Note: the PDK is modified. The flow below ran on IHP SG13G2 with a modified .lib file, in which the cells' delays, pin capacitances and power were randomly rescaled. The results are therefore not those of the original IHP SG13G2. The other PDK files (.lef, .gds, wire RC) are unchanged.

$ cat src/rtl/mpu_i2c_responder_if.sv
// mpu_i2c_responder_if: two-wire bus pins and register-file access port of the MPU_6050 responder.
interface mpu_i2c_responder_if #(
    parameter int DATA_I2C_SZ = 8,
    parameter int REG_ADDR_SZ = 8
);
    logic                   I_SCL;
    logic                   I_SDA;
    logic                   O_SDA_OE;
    logic [REG_ADDR_SZ-1:0] O_REG_ADDR;
    logic [DATA_I2C_SZ-1:0] O_REG_WDATA;
    logic                   O_REG_WE;
    logic                   O_REG_RD;
    logic [DATA_I2C_SZ-1:0] I_REG_RDATA;
    logic                   O_BUSY;
    modport slave (
        input  I_SCL, I_SDA, I_REG_RDATA,
        output O_SDA_OE, O_REG_ADDR, O_REG_WDATA, O_REG_WE, O_REG_RD, O_BUSY
    );
    modport master (
        output I_SCL, I_SDA, I_REG_RDATA,
        input  O_SDA_OE, O_REG_ADDR, O_REG_WDATA, O_REG_WE, O_REG_RD, O_BUSY
    );
endinterface

$ cat src/rtl/mpu_i2c_responder.sv
// mpu_i2c_responder: I2C slave emulating the MPU_6050 register interface, with
// oversampled SCL/SDA, open-drain ACK/read drive and a single-port register access port.
module mpu_i2c_responder #(
    parameter logic [6:0] SLV_ADDR    = 7'h68,
    parameter int         ADDR_I2C_SZ = 7,
    parameter int         DATA_I2C_SZ = 8,
    parameter int         REG_ADDR_SZ = 8
) (
    input  logic                 CLK,
    input  logic                 RST_n,
    mpu_i2c_responder_if.slave   bus
);
    typedef enum logic [3:0] {
        IDLE, ADDR, ADDR_ACK, PTR, PTR_ACK, WR_DATA, WR_ACK, RD_DATA, RD_ACK, IGNORE
    } state_t;

    localparam logic [3:0] LAST = 4'(DATA_I2C_SZ - 1);
    localparam logic [3:0] NBIT = 4'(DATA_I2C_SZ);

    state_t                 r_state;
    logic [1:0]             r_scl_s, r_sda_s;
    logic                   r_scl_p, r_sda_p;
    logic [3:0]             r_cnt;
    logic [DATA_I2C_SZ-2:0] r_shift;
    logic [DATA_I2C_SZ-1:0] r_tx;
    logic [REG_ADDR_SZ-1:0] r_ptr;
    logic                   r_rw, r_rd_d;

    wire                   w_scl      = r_scl_s[1];
    wire                   w_sda      = r_sda_s[1];
    wire                   w_scl_rise = w_scl & ~r_scl_p;
    wire                   w_scl_fall = ~w_scl & r_scl_p;
    wire                   w_start    = w_scl & r_scl_p & ~w_sda & r_sda_p;
    wire                   w_stop     = w_scl & r_scl_p & w_sda & ~r_sda_p;
    wire [DATA_I2C_SZ-1:0] w_byte     = {r_shift, w_sda};

    assign bus.O_BUSY = (r_state != IDLE) && (r_state != IGNORE);

    always_ff @(posedge CLK or negedge RST_n) begin
        if (!RST_n) begin
            r_state         <= IDLE;
            r_scl_s         <= '0;
            r_sda_s         <= '0;
            r_scl_p         <= 1'b0;
            r_sda_p         <= 1'b0;
            r_cnt           <= '0;
            r_shift         <= '0;
            r_tx            <= '0;
            r_ptr           <= '0;
            r_rw            <= 1'b0;
            r_rd_d          <= 1'b0;
            bus.O_SDA_OE    <= 1'b0;
            bus.O_REG_ADDR  <= '0;
            bus.O_REG_WDATA <= '0;
            bus.O_REG_WE    <= 1'b0;
            bus.O_REG_RD    <= 1'b0;
        end else begin
            r_scl_s      <= {r_scl_s[0], bus.I_SCL};
            r_sda_s      <= {r_sda_s[0], bus.I_SDA};
            r_scl_p      <= w_scl;
            r_sda_p      <= w_sda;
            r_rd_d       <= bus.O_REG_RD;
            bus.O_REG_WE <= 1'b0;
            bus.O_REG_RD <= 1'b0;
            if (w_start) begin
                r_state      <= ADDR;
                r_cnt        <= '0;
                bus.O_SDA_OE <= 1'b0;
            end else if (w_stop) begin
                r_state      <= IDLE;
                r_cnt        <= '0;
                bus.O_SDA_OE <= 1'b0;
            end else begin
                case (r_state)
                    ADDR, PTR, WR_DATA: if (w_scl_rise) begin
                        r_shift <= w_byte[DATA_I2C_SZ-2:0];
                        r_cnt   <= r_cnt + 4'd1;
                        if (r_cnt == LAST) begin
                            r_cnt <= '0;
                            if (r_state == ADDR) begin
                                // the read pointer is fetched during the address byte so data is ready at the first fall
                                if (r_shift[ADDR_I2C_SZ-1:0] == SLV_ADDR) begin
                                    r_state <= ADDR_ACK;
                                    r_rw    <= w_sda;
                                    if (w_sda) begin
                                        bus.O_REG_RD   <= 1'b1;
                                        bus.O_REG_ADDR <= r_ptr;
                                        r_ptr          <= r_ptr + 1'b1;
                                    end
                                end else begin
                                    r_state <= IGNORE;
                                end
                            end else if (r_state == PTR) begin
                                r_ptr   <= REG_ADDR_SZ'(w_byte);
                                r_state <= PTR_ACK;
                            end else begin
                                bus.O_REG_WE    <= 1'b1;
                                bus.O_REG_ADDR  <= r_ptr;
                                bus.O_REG_WDATA <= w_byte;
                                r_ptr           <= r_ptr + 1'b1;
                                r_state         <= WR_ACK;
                            end
                        end
                    end
                    ADDR_ACK, PTR_ACK, WR_ACK: begin
                        // r_cnt marks that the 9th clock has risen; its fall ends the ACK
                        if (w_scl_rise) begin
                            r_cnt <= 4'd1;
                        end else if (w_scl_fall) begin
                            if (r_cnt == 4'd0) begin
                                bus.O_SDA_OE <= 1'b1;
                            end else begin
                                r_cnt <= '0;
                                if (r_state == ADDR_ACK && r_rw) begin
                                    bus.O_SDA_OE <= ~r_tx[DATA_I2C_SZ-1];
                                    r_tx         <= {r_tx[DATA_I2C_SZ-2:0], 1'b0};
                                    r_state      <= RD_DATA;
                                end else begin
                                    bus.O_SDA_OE <= 1'b0;
                                    r_state      <= (r_state == ADDR_ACK) ? PTR : WR_DATA;
                                end
                            end
                        end
                    end
                    RD_DATA: begin
                        if (w_scl_rise) begin
                            r_cnt <= r_cnt + 4'd1;
                        end else if (w_scl_fall) begin
                            if (r_cnt == NBIT) begin
                                r_cnt        <= '0;
                                bus.O_SDA_OE <= 1'b0;
                                r_state      <= RD_ACK;
                            end else begin
                                bus.O_SDA_OE <= ~r_tx[DATA_I2C_SZ-1];
                                r_tx         <= {r_tx[DATA_I2C_SZ-2:0], 1'b0};
                            end
                        end
                    end
                    RD_ACK: begin
                        if (w_scl_rise) begin
                            if (w_sda) begin
                                r_state <= IGNORE;
                            end else begin
                                r_cnt          <= 4'd1;
                                bus.O_REG_RD   <= 1'b1;
                                bus.O_REG_ADDR <= r_ptr;
                                r_ptr          <= r_ptr + 1'b1;
                            end
                        end else if (w_scl_fall && r_cnt == 4'd1) begin
                            r_cnt        <= '0;
                            bus.O_SDA_OE <= ~r_tx[DATA_I2C_SZ-1];
                            r_tx         <= {r_tx[DATA_I2C_SZ-2:0], 1'b0};
                            r_state      <= RD_DATA;
                        end
                    end
                    default: ;
                endcase
            end
            if (r_rd_d) r_tx <= bus.I_REG_RDATA;
        end
    end
endmodule

$ cat src/flat_wrapper.sv
// flat-port wrapper written by rule: the top's interface ports become plain ports
module mpu_i2c_responder_flat 
#(
    parameter logic [6:0] SLV_ADDR    = 7'h68,
    parameter int         ADDR_I2C_SZ = 7,
    parameter int         DATA_I2C_SZ = 8,
    parameter int         REG_ADDR_SZ = 8
)
  (CLK, RST_n, bus_I_SCL, bus_I_SDA, bus_I_REG_RDATA, bus_O_SDA_OE, bus_O_REG_ADDR, bus_O_REG_WDATA, bus_O_REG_WE, bus_O_REG_RD, bus_O_BUSY);
  mpu_i2c_responder_if #(.DATA_I2C_SZ(DATA_I2C_SZ), .REG_ADDR_SZ(REG_ADDR_SZ)) bus_i ();
  input  logic CLK;
  input  logic RST_n;
  input wire logic [$bits(bus_i.I_SCL)-1:0] bus_I_SCL;
  input wire logic [$bits(bus_i.I_SDA)-1:0] bus_I_SDA;
  input wire logic [$bits(bus_i.I_REG_RDATA)-1:0] bus_I_REG_RDATA;
  output wire logic [$bits(bus_i.O_SDA_OE)-1:0] bus_O_SDA_OE;
  output wire logic [$bits(bus_i.O_REG_ADDR)-1:0] bus_O_REG_ADDR;
  output wire logic [$bits(bus_i.O_REG_WDATA)-1:0] bus_O_REG_WDATA;
  output wire logic [$bits(bus_i.O_REG_WE)-1:0] bus_O_REG_WE;
  output wire logic [$bits(bus_i.O_REG_RD)-1:0] bus_O_REG_RD;
  output wire logic [$bits(bus_i.O_BUSY)-1:0] bus_O_BUSY;
  assign bus_i.I_SCL = bus_I_SCL;
  assign bus_i.I_SDA = bus_I_SDA;
  assign bus_i.I_REG_RDATA = bus_I_REG_RDATA;
  assign bus_O_SDA_OE = bus_i.O_SDA_OE;
  assign bus_O_REG_ADDR = bus_i.O_REG_ADDR;
  assign bus_O_REG_WDATA = bus_i.O_REG_WDATA;
  assign bus_O_REG_WE = bus_i.O_REG_WE;
  assign bus_O_REG_RD = bus_i.O_REG_RD;
  assign bus_O_BUSY = bus_i.O_BUSY;
  mpu_i2c_responder #(.SLV_ADDR(SLV_ADDR), .ADDR_I2C_SZ(ADDR_I2C_SZ), .DATA_I2C_SZ(DATA_I2C_SZ), .REG_ADDR_SZ(REG_ADDR_SZ)) u_core (.CLK(CLK), .RST_n(RST_n), .bus(bus_i));
endmodule
$ cat config.mk
export PLATFORM = ihp-sg13g2
export DESIGN_NAME = mpu_i2c_responder_flat
export DESIGN_NICKNAME = d
export VERILOG_FILES = /design/src/rtl/mpu_i2c_responder_if.sv /design/src/rtl/mpu_i2c_responder.sv /design/src/flat_wrapper.sv
export SDC_FILE = /design/constraint.sdc
export NUM_CORES = 1
export LEC_CHECK = 0
export BUFFER_PORTS_ARGS = -buffer_cell sg13g2_buf_2
export CAP_MARGIN = 20
export CELL_PAD_IN_SITES_DETAIL_PLACEMENT = 1
export CELL_PAD_IN_SITES_GLOBAL_PLACEMENT = 1
export CORE_MARGIN = 20
export CORE_UTILIZATION = 44
export DETAILED_ROUTE_END_ITERATION = 12
export GPL_TIMING_DRIVEN = 0
export HOLD_SLACK_MARGIN = 0.02
export LIB_FILES = /design/modified/sg13g2_stdcell_typ_1p20V_25C.lib
export PLACE_DENSITY = 0.84
export SYNTH_ARGS = -nofsm -noshare
export SYNTH_HDL_FRONTEND = slang
export SYNTH_SLANG_ARGS = --single-unit
$ cat constraint.sdc
create_clock -name CLK -period 2.4 [get_ports CLK]
set_input_delay 0.12 -clock CLK [delete_from_list [all_inputs] [get_ports CLK]]
set_output_delay 0.12 -clock CLK [all_outputs]
set_load 0.05 [all_outputs]
$ cat ihp-sg13g2_excerpts/config.mk
# Some lines of ihp-sg13g2/config.mk
# The design's config.mk overrides what is set with ?=.
export DONT_USE_CELLS += \
sg13g2_lgcp_1 \
sg13g2_sighold \
sg13g2_slgcp_1 \
sg13g2_dfrbp_2
export MIN_ROUTING_LAYER    ?= Metal2
export MAX_ROUTING_LAYER    ?= Metal5
$ cat ihp-sg13g2_excerpts/tech.lef
# Some lines of ihp-sg13g2/lef/sg13g2_tech.lef
LAYER Metal1
  TYPE ROUTING ;
  DIRECTION HORIZONTAL ;
  PITCH 0.42 ;
  WIDTH 0.16 ;
END Metal1
LAYER Metal2
  TYPE ROUTING ;
  DIRECTION VERTICAL ;
  PITCH 0.48 ;
  WIDTH 0.20 ;
END Metal2
LAYER Metal3
  TYPE ROUTING ;
  DIRECTION HORIZONTAL ;
  PITCH 0.42 ;
  WIDTH 0.20 ;
END Metal3
LAYER Metal4
  TYPE ROUTING ;
  DIRECTION VERTICAL ;
  PITCH 0.48 ;
  WIDTH 0.20 ;
END Metal4
LAYER Metal5
  TYPE ROUTING ;
  DIRECTION HORIZONTAL ;
  PITCH 0.42 ;
  WIDTH 0.20 ;
END Metal5
# Some lines of ihp-sg13g2/lef/sg13g2_stdcell.lef
SITE CoreSite
  CLASS CORE ;
  SIZE 0.48 BY 3.78 ;
END CoreSite
$ cat ihp-sg13g2_excerpts/setRC.tcl
# Some lines of ihp-sg13g2/setRC.tcl
# Resistance in kohm and capacitance in pF, per um of wire. Final timing uses extracted values instead.
set_layer_rc -layer Metal2 -resistance 2.53519E-03 -capacitance 1.69121E-04
set_layer_rc -layer Metal3 -resistance 1.54329E-03 -capacitance 1.82832E-04
set_layer_rc -layer Metal4 -resistance 6.31424E-04 -capacitance 1.66454E-04
set_layer_rc -layer Metal5 -resistance 6.84051E-04 -capacitance 8.57431E-05
set_wire_rc -signal -resistance 2.07259E-03 -capacitance 1.73072E-04
set_wire_rc -clock -resistance 2.48603E-03 -capacitance 1.44812E-04
$ cat ihp-sg13g2_excerpts/modified/cells.lib
/* Modified .lib (not the original IHP SG13G2 values) */
/* An excerpt, not the whole library; the values are the modified ones that the flow read. It holds,
   for a selection of cell families, the type with the most total area after synthesis. Some cells
   of the worst setup path after synthesis are included. Some of that path's arcs have their delay
   table, with only the index points near the path's slews and loads. Of an arc's conditions, only
   those that set its delay on the path are kept. Further tables are examples, with their first few
   index points only. Everything else is left out. */
/* /design/modified/sg13g2_stdcell_typ_1p20V_25C.lib (modified) */
library (sg13g2_stdcell_typ_1p20V_25C) {
  delay_model : table_lookup;
  capacitive_load_unit (1,pf);
  leakage_power_unit : "1pW";
  time_unit : "1ns";
  voltage_unit : "1V";
  input_threshold_pct_fall : 50;
  input_threshold_pct_rise : 50;
  nom_voltage : 1.2;
  output_threshold_pct_fall : 50;
  output_threshold_pct_rise : 50;
  slew_lower_threshold_pct_fall : 20;
  slew_lower_threshold_pct_rise : 20;
  slew_upper_threshold_pct_fall : 80;
  slew_upper_threshold_pct_rise : 80;
  power_lut_template (POWER_7x7ds1) {
    variable_1 : input_transition_time;
    variable_2 : total_output_net_capacitance;
  }
  lu_table_template (TIMING_DELAY_7x7ds1) {
    variable_1 : input_net_transition;
    variable_2 : total_output_net_capacitance;
  }
  power_lut_template (passive_POWER_7x1ds1) {
    variable_1 : input_transition_time;
  }
  cell (sg13g2_a21oi_1) {
    area : 9.072;
    cell_leakage_power : 70.9757;
    pin (Y) {
      direction : "output";
      function : "!((A1*A2)+B1)";
      timing () {
        related_pin : "A1";
        timing_sense : negative_unate;
        timing_type : combinational;
        cell_rise (TIMING_DELAY_7x7ds1) {
          index_1 ("0.0186, 0.0966, 0.174");
          index_2 ("0.001, 0.0234");
          values ( \
            "0.064267, 0.244823", \
            "0.0995275, 0.289292", \
            "0.118829, 0.326679" \
          );
        }
      }
    }
    pin (A1) {
      direction : "input";
      capacitance : 0.00286322;
    }
    pin (A2) {
      direction : "input";
      capacitance : 0.00289702;
    }
    pin (B1) {
      direction : "input";
      capacitance : 0.00273438;
    }
  }
  cell (sg13g2_and2_1) {
    area : 9.072;
    cell_leakage_power : 61.9245;
    pin (X) {
      direction : "output";
      function : "(A*B)";
    }
    pin (A) {
      direction : "input";
      capacitance : 0.00241543;
    }
    pin (B) {
      direction : "input";
      capacitance : 0.00240931;
    }
  }
  cell (sg13g2_and4_1) {
    area : 14.5152;
    pin (X) {
      direction : "output";
      function : "(A*B*C*D)";
      timing () {
        related_pin : "B";
        timing_sense : positive_unate;
        timing_type : combinational;
        cell_rise (TIMING_DELAY_7x7ds1) {
          index_1 ("0.0186, 0.0966");
          index_2 ("0.001, 0.0234, 0.039");
          values ( \
            "0.14672, 0.242417, 0.294127", \
            "0.180603, 0.276627, 0.32888" \
          );
        }
      }
    }
    pin (A) {
      direction : "input";
      capacitance : 0.00225128;
    }
    pin (B) {
      direction : "input";
      capacitance : 0.002371;
    }
    pin (C) {
      direction : "input";
      capacitance : 0.00236663;
    }
    pin (D) {
      direction : "input";
      capacitance : 0.00237419;
    }
  }
  cell (sg13g2_buf_16) {
    area : 45.36;
    pin (X) {
      direction : "output";
      function : "A";
      timing () {
        related_pin : "A";
        timing_sense : positive_unate;
        timing_type : combinational;
        cell_fall (TIMING_DELAY_7x7ds1) {
          index_1 ("0.0186, 0.0966, 0.174");
          index_2 ("0.001, 0.3744, 0.624");
          values ( \
            "0.090897, 0.186566, 0.238049", \
            "0.144226, 0.241759, 0.293115", \
            "0.179634, 0.280107, 0.331636" \
          );
        }
      }
    }
    pin (A) {
      direction : "input";
      capacitance : 0.0126169;
    }
  }
  cell (sg13g2_buf_8) {
    area : 23.5872;
    cell_leakage_power : 318.637;
    pin (X) {
      direction : "output";
      function : "A";
    }
    pin (A) {
      direction : "input";
      capacitance : 0.00633868;
    }
  }
  cell (sg13g2_dfrbpq_1) {
    area : 48.9888;
    cell_leakage_power : 301.204;
    pin (Q) {
      direction : "output";
      function : "IQ";
      timing () {
        related_pin : "CLK";
        timing_sense : non_unate;
        timing_type : rising_edge;
        cell_fall (TIMING_DELAY_7x7ds1) {
          index_1 ("0.0186, 0.0966");
          index_2 ("0.001, 0.0234");
          values ( \
            "0.205199, 0.278127", \
            "0.255219, 0.328314" \
          );
        }
      }
    }
    pin (CLK) {
      direction : "input";
      capacitance : 0.00199417;
      internal_power () {
        rise_power (passive_POWER_7x1ds1) {
          index_1 ("0.0186, 0.0966, 0.174");
          values ( \
            "0.00806416, 0.00778216, 0.00780144" \
          );
        }
      }
    }
    pin (D) {
      direction : "input";
      capacitance : 0.00102213;
    }
    pin (RESET_B) {
      direction : "input";
      capacitance : 0.0036624;
    }
    ff (IQ,IQN) {
      clear : "RESET_B'";
      clocked_on : "CLK";
      next_state : "D";
    }
  }
  cell (sg13g2_inv_1) {
    area : 5.4432;
    cell_leakage_power : 33.3917;
    pin (Y) {
      direction : "output";
      function : "!(A)";
      timing () {
        related_pin : "A";
        timing_sense : negative_unate;
        timing_type : combinational;
        cell_rise (TIMING_DELAY_7x7ds1) {
          index_1 ("0.0186, 0.0966, 0.174");
          index_2 ("0.001, 0.0234");
          values ( \
            "0.0324922, 0.134137", \
            "0.0629368, 0.201259", \
            "0.0781457, 0.254427" \
          );
        }
      }
    }
    pin (A) {
      direction : "input";
      capacitance : 0.00209324;
    }
  }
  cell (sg13g2_mux2_1) {
    area : 18.144;
    cell_leakage_power : 172.437;
    pin (X) {
      direction : "output";
      function : "(!S*A0)+(S*A1)";
      timing () {
        related_pin : "S";
        timing_sense : negative_unate;
        timing_type : combinational;
        when : "(A0 * !A1)";
        cell_fall (TIMING_DELAY_7x7ds1) {
          index_1 ("0.0186, 0.0966");
          index_2 ("0.001, 0.0234");
          values ( \
            "0.214841, 0.31726", \
            "0.266588, 0.368895" \
          );
        }
      }
      internal_power () {
        related_pin : "S";
        rise_power (POWER_7x7ds1) {
          index_1 ("0.0186, 0.0966, 0.174");
          index_2 ("0.001, 0.0234, 0.039");
          values ( \
            "0.00553683, 0.005769, 0.00578577", \
            "0.00548111, 0.00570151, 0.00573713", \
            "0.00546208, 0.00563929, 0.00567686" \
          );
        }
      }
    }
    pin (A0) {
      direction : "input";
      capacitance : 0.00275274;
    }
    pin (A1) {
      direction : "input";
      capacitance : 0.00285576;
    }
    pin (S) {
      direction : "input";
      capacitance : 0.00499981;
    }
  }
  cell (sg13g2_nand2_1) {
    area : 7.2576;
    cell_leakage_power : 49.5598;
    pin (Y) {
      direction : "output";
      function : "!(A*B)";
    }
    pin (A) {
      direction : "input";
      capacitance : 0.00259734;
    }
    pin (B) {
      direction : "input";
      capacitance : 0.00268031;
    }
  }
  cell (sg13g2_nand2b_1) {
    area : 9.072;
    pin (Y) {
      direction : "output";
      function : "!(!A_N*B)";
      timing () {
        related_pin : "A_N";
        timing_sense : positive_unate;
        timing_type : combinational;
        cell_fall (TIMING_DELAY_7x7ds1) {
          index_1 ("0.0186, 0.0966, 0.174");
          index_2 ("0.001, 0.0234");
          values ( \
            "0.0626503, 0.158686", \
            "0.0948581, 0.191487", \
            "0.11484, 0.211766" \
          );
        }
      }
    }
    pin (A_N) {
      direction : "input";
      capacitance : 0.00201796;
    }
    pin (B) {
      direction : "input";
      capacitance : 0.00272283;
    }
  }
  cell (sg13g2_nor2_1) {
    area : 7.2576;
    cell_leakage_power : 53.071;
    pin (Y) {
      direction : "output";
      function : "!(A+B)";
      timing () {
        related_pin : "A";
        timing_sense : negative_unate;
        timing_type : combinational;
        cell_rise (TIMING_DELAY_7x7ds1) {
          index_1 ("0.0186, 0.0966, 0.174");
          index_2 ("0.001, 0.0234");
          values ( \
            "0.0415284, 0.171188", \
            "0.0649545, 0.202", \
            "0.0776833, 0.228884" \
          );
        }
      }
    }
    pin (A) {
      direction : "input";
      capacitance : 0.00297987;
    }
    pin (B) {
      direction : "input";
      capacitance : 0.00286068;
    }
  }
  cell (sg13g2_o21ai_1) {
    area : 9.072;
    cell_leakage_power : 100.046;
    pin (Y) {
      direction : "output";
      function : "!((A1+A2)*B1)";
      timing () {
        related_pin : "B1";
        timing_sense : negative_unate;
        timing_type : combinational;
        when : "(!A1 * A2)";
        cell_rise (TIMING_DELAY_7x7ds1) {
          index_1 ("0.0966, 0.174, 0.3294");
          index_2 ("0.001, 0.0234");
          values ( \
            "0.0504919, 0.148729", \
            "0.0631374, 0.185284", \
            "0.0810597, 0.243992" \
          );
        }
      }
      internal_power () {
        related_pin : "B1";
        rise_power (POWER_7x7ds1) {
          index_1 ("0.0186, 0.0966");
          index_2 ("0.001, 0.0234");
          values ( \
            "0.00134639, 0.00175468", \
            "0.00122446, 0.00156704" \
          );
        }
      }
    }
    pin (A1) {
      direction : "input";
      capacitance : 0.00262981;
    }
    pin (A2) {
      direction : "input";
      capacitance : 0.00260567;
    }
    pin (B1) {
      direction : "input";
      capacitance : 0.00250351;
    }
  }
  cell (sg13g2_or3_1) {
    area : 12.7008;
    cell_leakage_power : 59.7423;
    pin (X) {
      direction : "output";
      function : "(A+B+C)";
    }
    pin (A) {
      direction : "input";
      capacitance : 0.00230886;
    }
    pin (B) {
      direction : "input";
      capacitance : 0.00224959;
    }
    pin (C) {
      direction : "input";
      capacitance : 0.00213874;
    }
  }
  cell (sg13g2_or4_1) {
    area : 14.5152;
    pin (X) {
      direction : "output";
      function : "(A+B+C+D)";
      timing () {
        related_pin : "C";
        timing_sense : positive_unate;
        timing_type : combinational;
        cell_fall (TIMING_DELAY_7x7ds1) {
          index_1 ("0.0186, 0.0966, 0.174");
          index_2 ("0.001, 0.0234, 0.039");
          values ( \
            "0.262656, 0.399546, 0.465582", \
            "0.303147, 0.441046, 0.506813", \
            "0.336905, 0.476154, 0.542002" \
          );
        }
      }
    }
    pin (A) {
      direction : "input";
      capacitance : 0.00230319;
    }
    pin (B) {
      direction : "input";
      capacitance : 0.00222246;
    }
    pin (C) {
      direction : "input";
      capacitance : 0.00219331;
    }
    pin (D) {
      direction : "input";
      capacitance : 0.00212024;
    }
  }
  cell (sg13g2_xor2_1) {
    area : 14.5152;
    cell_leakage_power : 81.3195;
    pin (X) {
      direction : "output";
      function : "(A^B)";
      timing () {
        related_pin : "A";
        timing_sense : non_unate;
        timing_type : combinational;
        cell_rise (TIMING_DELAY_7x7ds1) {
          index_1 ("0.0186, 0.0966");
          index_2 ("0.001, 0.0234");
          values ( \
            "0.096311, 0.312694", \
            "0.143237, 0.366978" \
          );
        }
      }
    }
    pin (A) {
      direction : "input";
      capacitance : 0.0053431;
    }
    pin (B) {
      direction : "input";
      capacitance : 0.00477612;
    }
  }
}
# results with the modified .lib
# == The excerpt's cells in the synthesized netlist ==
# synth_cells_by_type
lib_cell,n,area_um2
dfrbpq_1,58,2841.4
mux2_1,39,707.6
o21ai_1,33,299.4
a21oi_1,25,226.8
nand2_1,27,196.0
buf_8,6,141.5
nor2_1,15,108.9
buf_16,2,90.7
nand2b_1,10,90.7
and2_1,8,72.6
inv_1,11,59.9
or3_1,3,38.1
and4_1,2,29.0
or4_1,2,29.0
xor2_1,1,14.5
types not in the excerpt (17),61,671.1
total,303,5617.2

# == Slew, load and delay along the worst setup path after synthesis ==
# OpenSTA, ideal clock, no wires.
# synth_path_start
path_kind,register -> register
launch_clk_at_ns,0.0000
# synth_arcs
lib_cell,pins,edge_in_out,in_slew_ns,output_load_pF,cell_delay_ns
dfrbpq_1,CLK -> Q,rise -> fall,0.0000,0.0124,0.2304
buf_16,A -> X,fall -> fall,0.0628,0.0229,0.1268
nand2b_1,A_N -> Y,fall -> fall,0.0314,0.0041,0.0814
or4_1,C -> X,fall -> fall,0.0402,0.0107,0.3334
o21ai_1,B1 -> Y,fall -> rise,0.1054,0.0052,0.0709
and4_1,B -> X,rise -> rise,0.0927,0.0064,0.2023
buf_8,A -> X,rise -> rise,0.0604,0.0380,0.1306
mux2_1,S -> X,rise -> fall,0.0490,0.0027,0.2428
mux2_1,A0 -> X,fall -> fall,0.0539,0.0010,0.1730
# synth_capture
arrival_ns,1.5915
required_time_ns,2.2305
path_slack_ns,0.6390

# results with the modified .lib
==> reports/metrics.cfg <==
[status]
status=finished, violations left
failed_checks=fanout limit

[placed_design]
dp_hpwl_um=7870
numPortBuffers=31
place_area_um2=6060
place_congestion=0.473

[die]
num_tap_cells=0
rows=29
die_h_um=153
core-area_um2=12400
dieWidth_um=153
ioPinCount=32
initial_utilization_pct=45.4
dieArea_um2=23400

[pwr]
power.leakage_nw=180
ir_drop_v=0.00843
powerDensity_nw_per_um2=444

[drt]
drtIter0Drc=166
routed_wl_um=10600
antenna_left=0
firstDrtPassIters=4
via_per_inst=6.40
metal3_length_um=4600
post_drt_wl_per_cell_um=27.0
via_count=2515
remaining_drc_errors=0
wl_metal2_um=5790
wl_metal4_um=221

[clock_network]
cts_max_level=4
cts_made_buffers=17
cts.path.max_buffers=2
cts_root_buf=buf_4
clkTransAtPathRegs_ns=0.05
cts_tree=built
cts_sinks=58
clock_latency_ns=0.45

[synthesis]
ys_top_cells_by_area=dfrbpq_1 (51%), mux2_1 (13%), o21ai_1 (5.3%), a21oi_1 (4.0%), nand2_1 (3.5%)
synth-compound-area-share_pct=12.7
synth.most_common_cell=dfrbpq_1
synth_top_flop_cell=dfrbpq_1
yosysUniqueCellTypes=32
synth_comb_area_leader=simple AND/OR/NAND/NOR gates
syn_area_per_cell_um2=18.5
synthTopCellsByCount=dfrbpq_1 (58), mux2_1 (39), o21ai_1 (33), nand2_1 (27), a21oi_1 (25)
syn_area_um2=5620
postSynthCellCount=303
seq_area_frac_synth_pct=50.6
synth_warnings=1
synth_mux_area_share_pct=12.6
synth_seq_cells=58
synth_xor_area_share_pct=0.258
netlist.area_leader.share_pct=50.6
yosys.area_share.simple_pct=17.3
yosys.area.top_type=dfrbpq_1
syn_nets=315

[sta]
drv_slew=0
fin_crit_ns=2.19
drv_fanout=1
finClkSkew_ns=0.00501
tns_ns=0
hold_slack_ns=0.248
slew_headroom_pct=85.4
grt_setup_unrepaired=false
worstMarginPinSlew_ns=0.365
fmax_mhz=457
setup_viol=0
finalCritPeriodShare_pct=91.2
hold_violations=0

[setup_path]
required_ns=2.67
cp_max_fo=8
crit_type=flip-flop to flip-flop
crit_arrival_ns=2.46
crit_path_start_kind=flip-flop
cp-end-kind=flip-flop

[global_routing]
grt_pass1_vias=2726
overflow=0
grt_pass1_wl_um=17200
track_usage_pct=6.44
grt_max_degree=17
antenna_found_initial=0

[final_layout]
num_antenna_cells=0
finish.instance_area_um2=6700
syn_to_final_growth_pct=19.2
finalCoreUtilization_pct=54.2
drive_gt1_share_pct=18.8
final_nets=401

[min_path]
hp-class=input port to async pin

[flow_run]
max-cap-violations=0

## flip-flops by register name, summed over array words and instances (netlist names), 2 cells and up
| signal | cells |
|---|---|
| u_core.r_state | 4 |
| u_core.bus.O_REG_WDATA | 8 |
| u_core.r_ptr | 8 |
| u_core.r_scl_s | 2 |
| u_core.bus.O_REG_ADDR | 8 |
| u_core.r_sda_s | 2 |
| u_core.r_cnt | 4 |
| u_core.r_shift | 7 |
| u_core.r_tx | 8 |
## path summary, 6_finish.rpt
kind,endpoint,cells past startpoint,slack (ns),start
setup / recovery,u_core.r_ptr[4],12,0.21,u_core.r_state[0]
hold / removal,u_core.r_state[3],2,0.25,RST_n
setup reg to reg,u_core.r_ptr[4],12,0.21,u_core.r_state[0]
hold reg to reg,u_core.r_scl_s[1],0,0.26,u_core.r_scl_s[0]
max in group asynchronous,u_core.bus.O_REG_WE,4,1.42,RST_n
min in group CLK,u_core.r_scl_s[1],0,0.26,u_core.r_scl_s[0]
## per-layer routing
metal	track usage (%)	share of wire, %	vias up
Metal5	0	0	-
Metal4	0	2.1	0
Metal3	9.60	43	50
Metal2	17.1	55	1171
Metal1	-	-	1294
## worst max-delay path, cell delays in order, from the launching register on
cell	delay (ns)
dfrbpq_1	0.31
buf_8	0.16
buf_2	0.17
nor2b_2	0.18
and2_1	0.15
nand2_1	0.08
o21ai_1	0.11
buf_2	0.14
buf_2	0.17
buf_2	0.16
buf_2	0.17
o21ai_1	0.07
a22oi_1	0.13
## final cells by class
class	count	area, um2
fillers	806	5670
flip-flops and latches	58	2840
clock inverters	6	32.7
multi-input cells	218	2420
clock buffers	17	392
repair buffers	67	644
inverters	11	59.9
plain buffers	16	305
## layout by cell type (no fill, tap or decap)
cell,instances
nand4_1,3
nor4_2,1
and3_1,2
buf_4,2
nand2_1,27
nor2b_2,2
xor2_1,1
buf_16,2
or4_1,2
o21ai_1,33
nand3_1,11
or2_1,2
dfrbpq_1,58
nand3b_1,5
mux2_1,39
nor3_1,4
and2_1,8
and4_1,2
nor2b_1,4
buf_8,22
nor3_2,2
buf_2,41
inv_1,17
nand2b_1,10
a21o_1,6
a22oi_1,5
a221oi_1,4
buf_1,23
nand2b_2,2
dlygate4sd3_1,10
or3_1,3
a21oi_1,25
nor2_1,15
## metrics by stage
step,setup WS (ns),std cells,total power [mW]
floorplan,0.639,303,1.97
global placement,0.523,334,2.18
detailed placement,-0.0939,356,2.25
CTS,0.0831,390,2.98
global route,0.000601,393,3.16
finish,0.211,393,2.98
## cell families (layout without fill, tap and decap cells)
logic type                Yosys count  after routing
AOI/OAI and AO/OA                  73             73
xor gates and xnor gates            1              1
buffers and inverters              27            117
DFF                                58             58
muxes                              39             39
and+or+nand+nor                   105            105
## timing repair
action,in CTS,in global routing
hold endpoints to repair,10,0
setup buffers,1,3
pin swaps,1,1
endpoints found under the setup margin,5,5
hold buffers,10,0
resized for setup,4,4
## where the power goes
part | switching, mW | internal (mW) | total [mW]
combinational | 0.548 | 0.409 | 0.957
sequential | 0.124 | 1.19 | 1.31
clock | 0.231 | 0.474 | 0.705
Note: power is estimated with default switching activity, not from simulation.
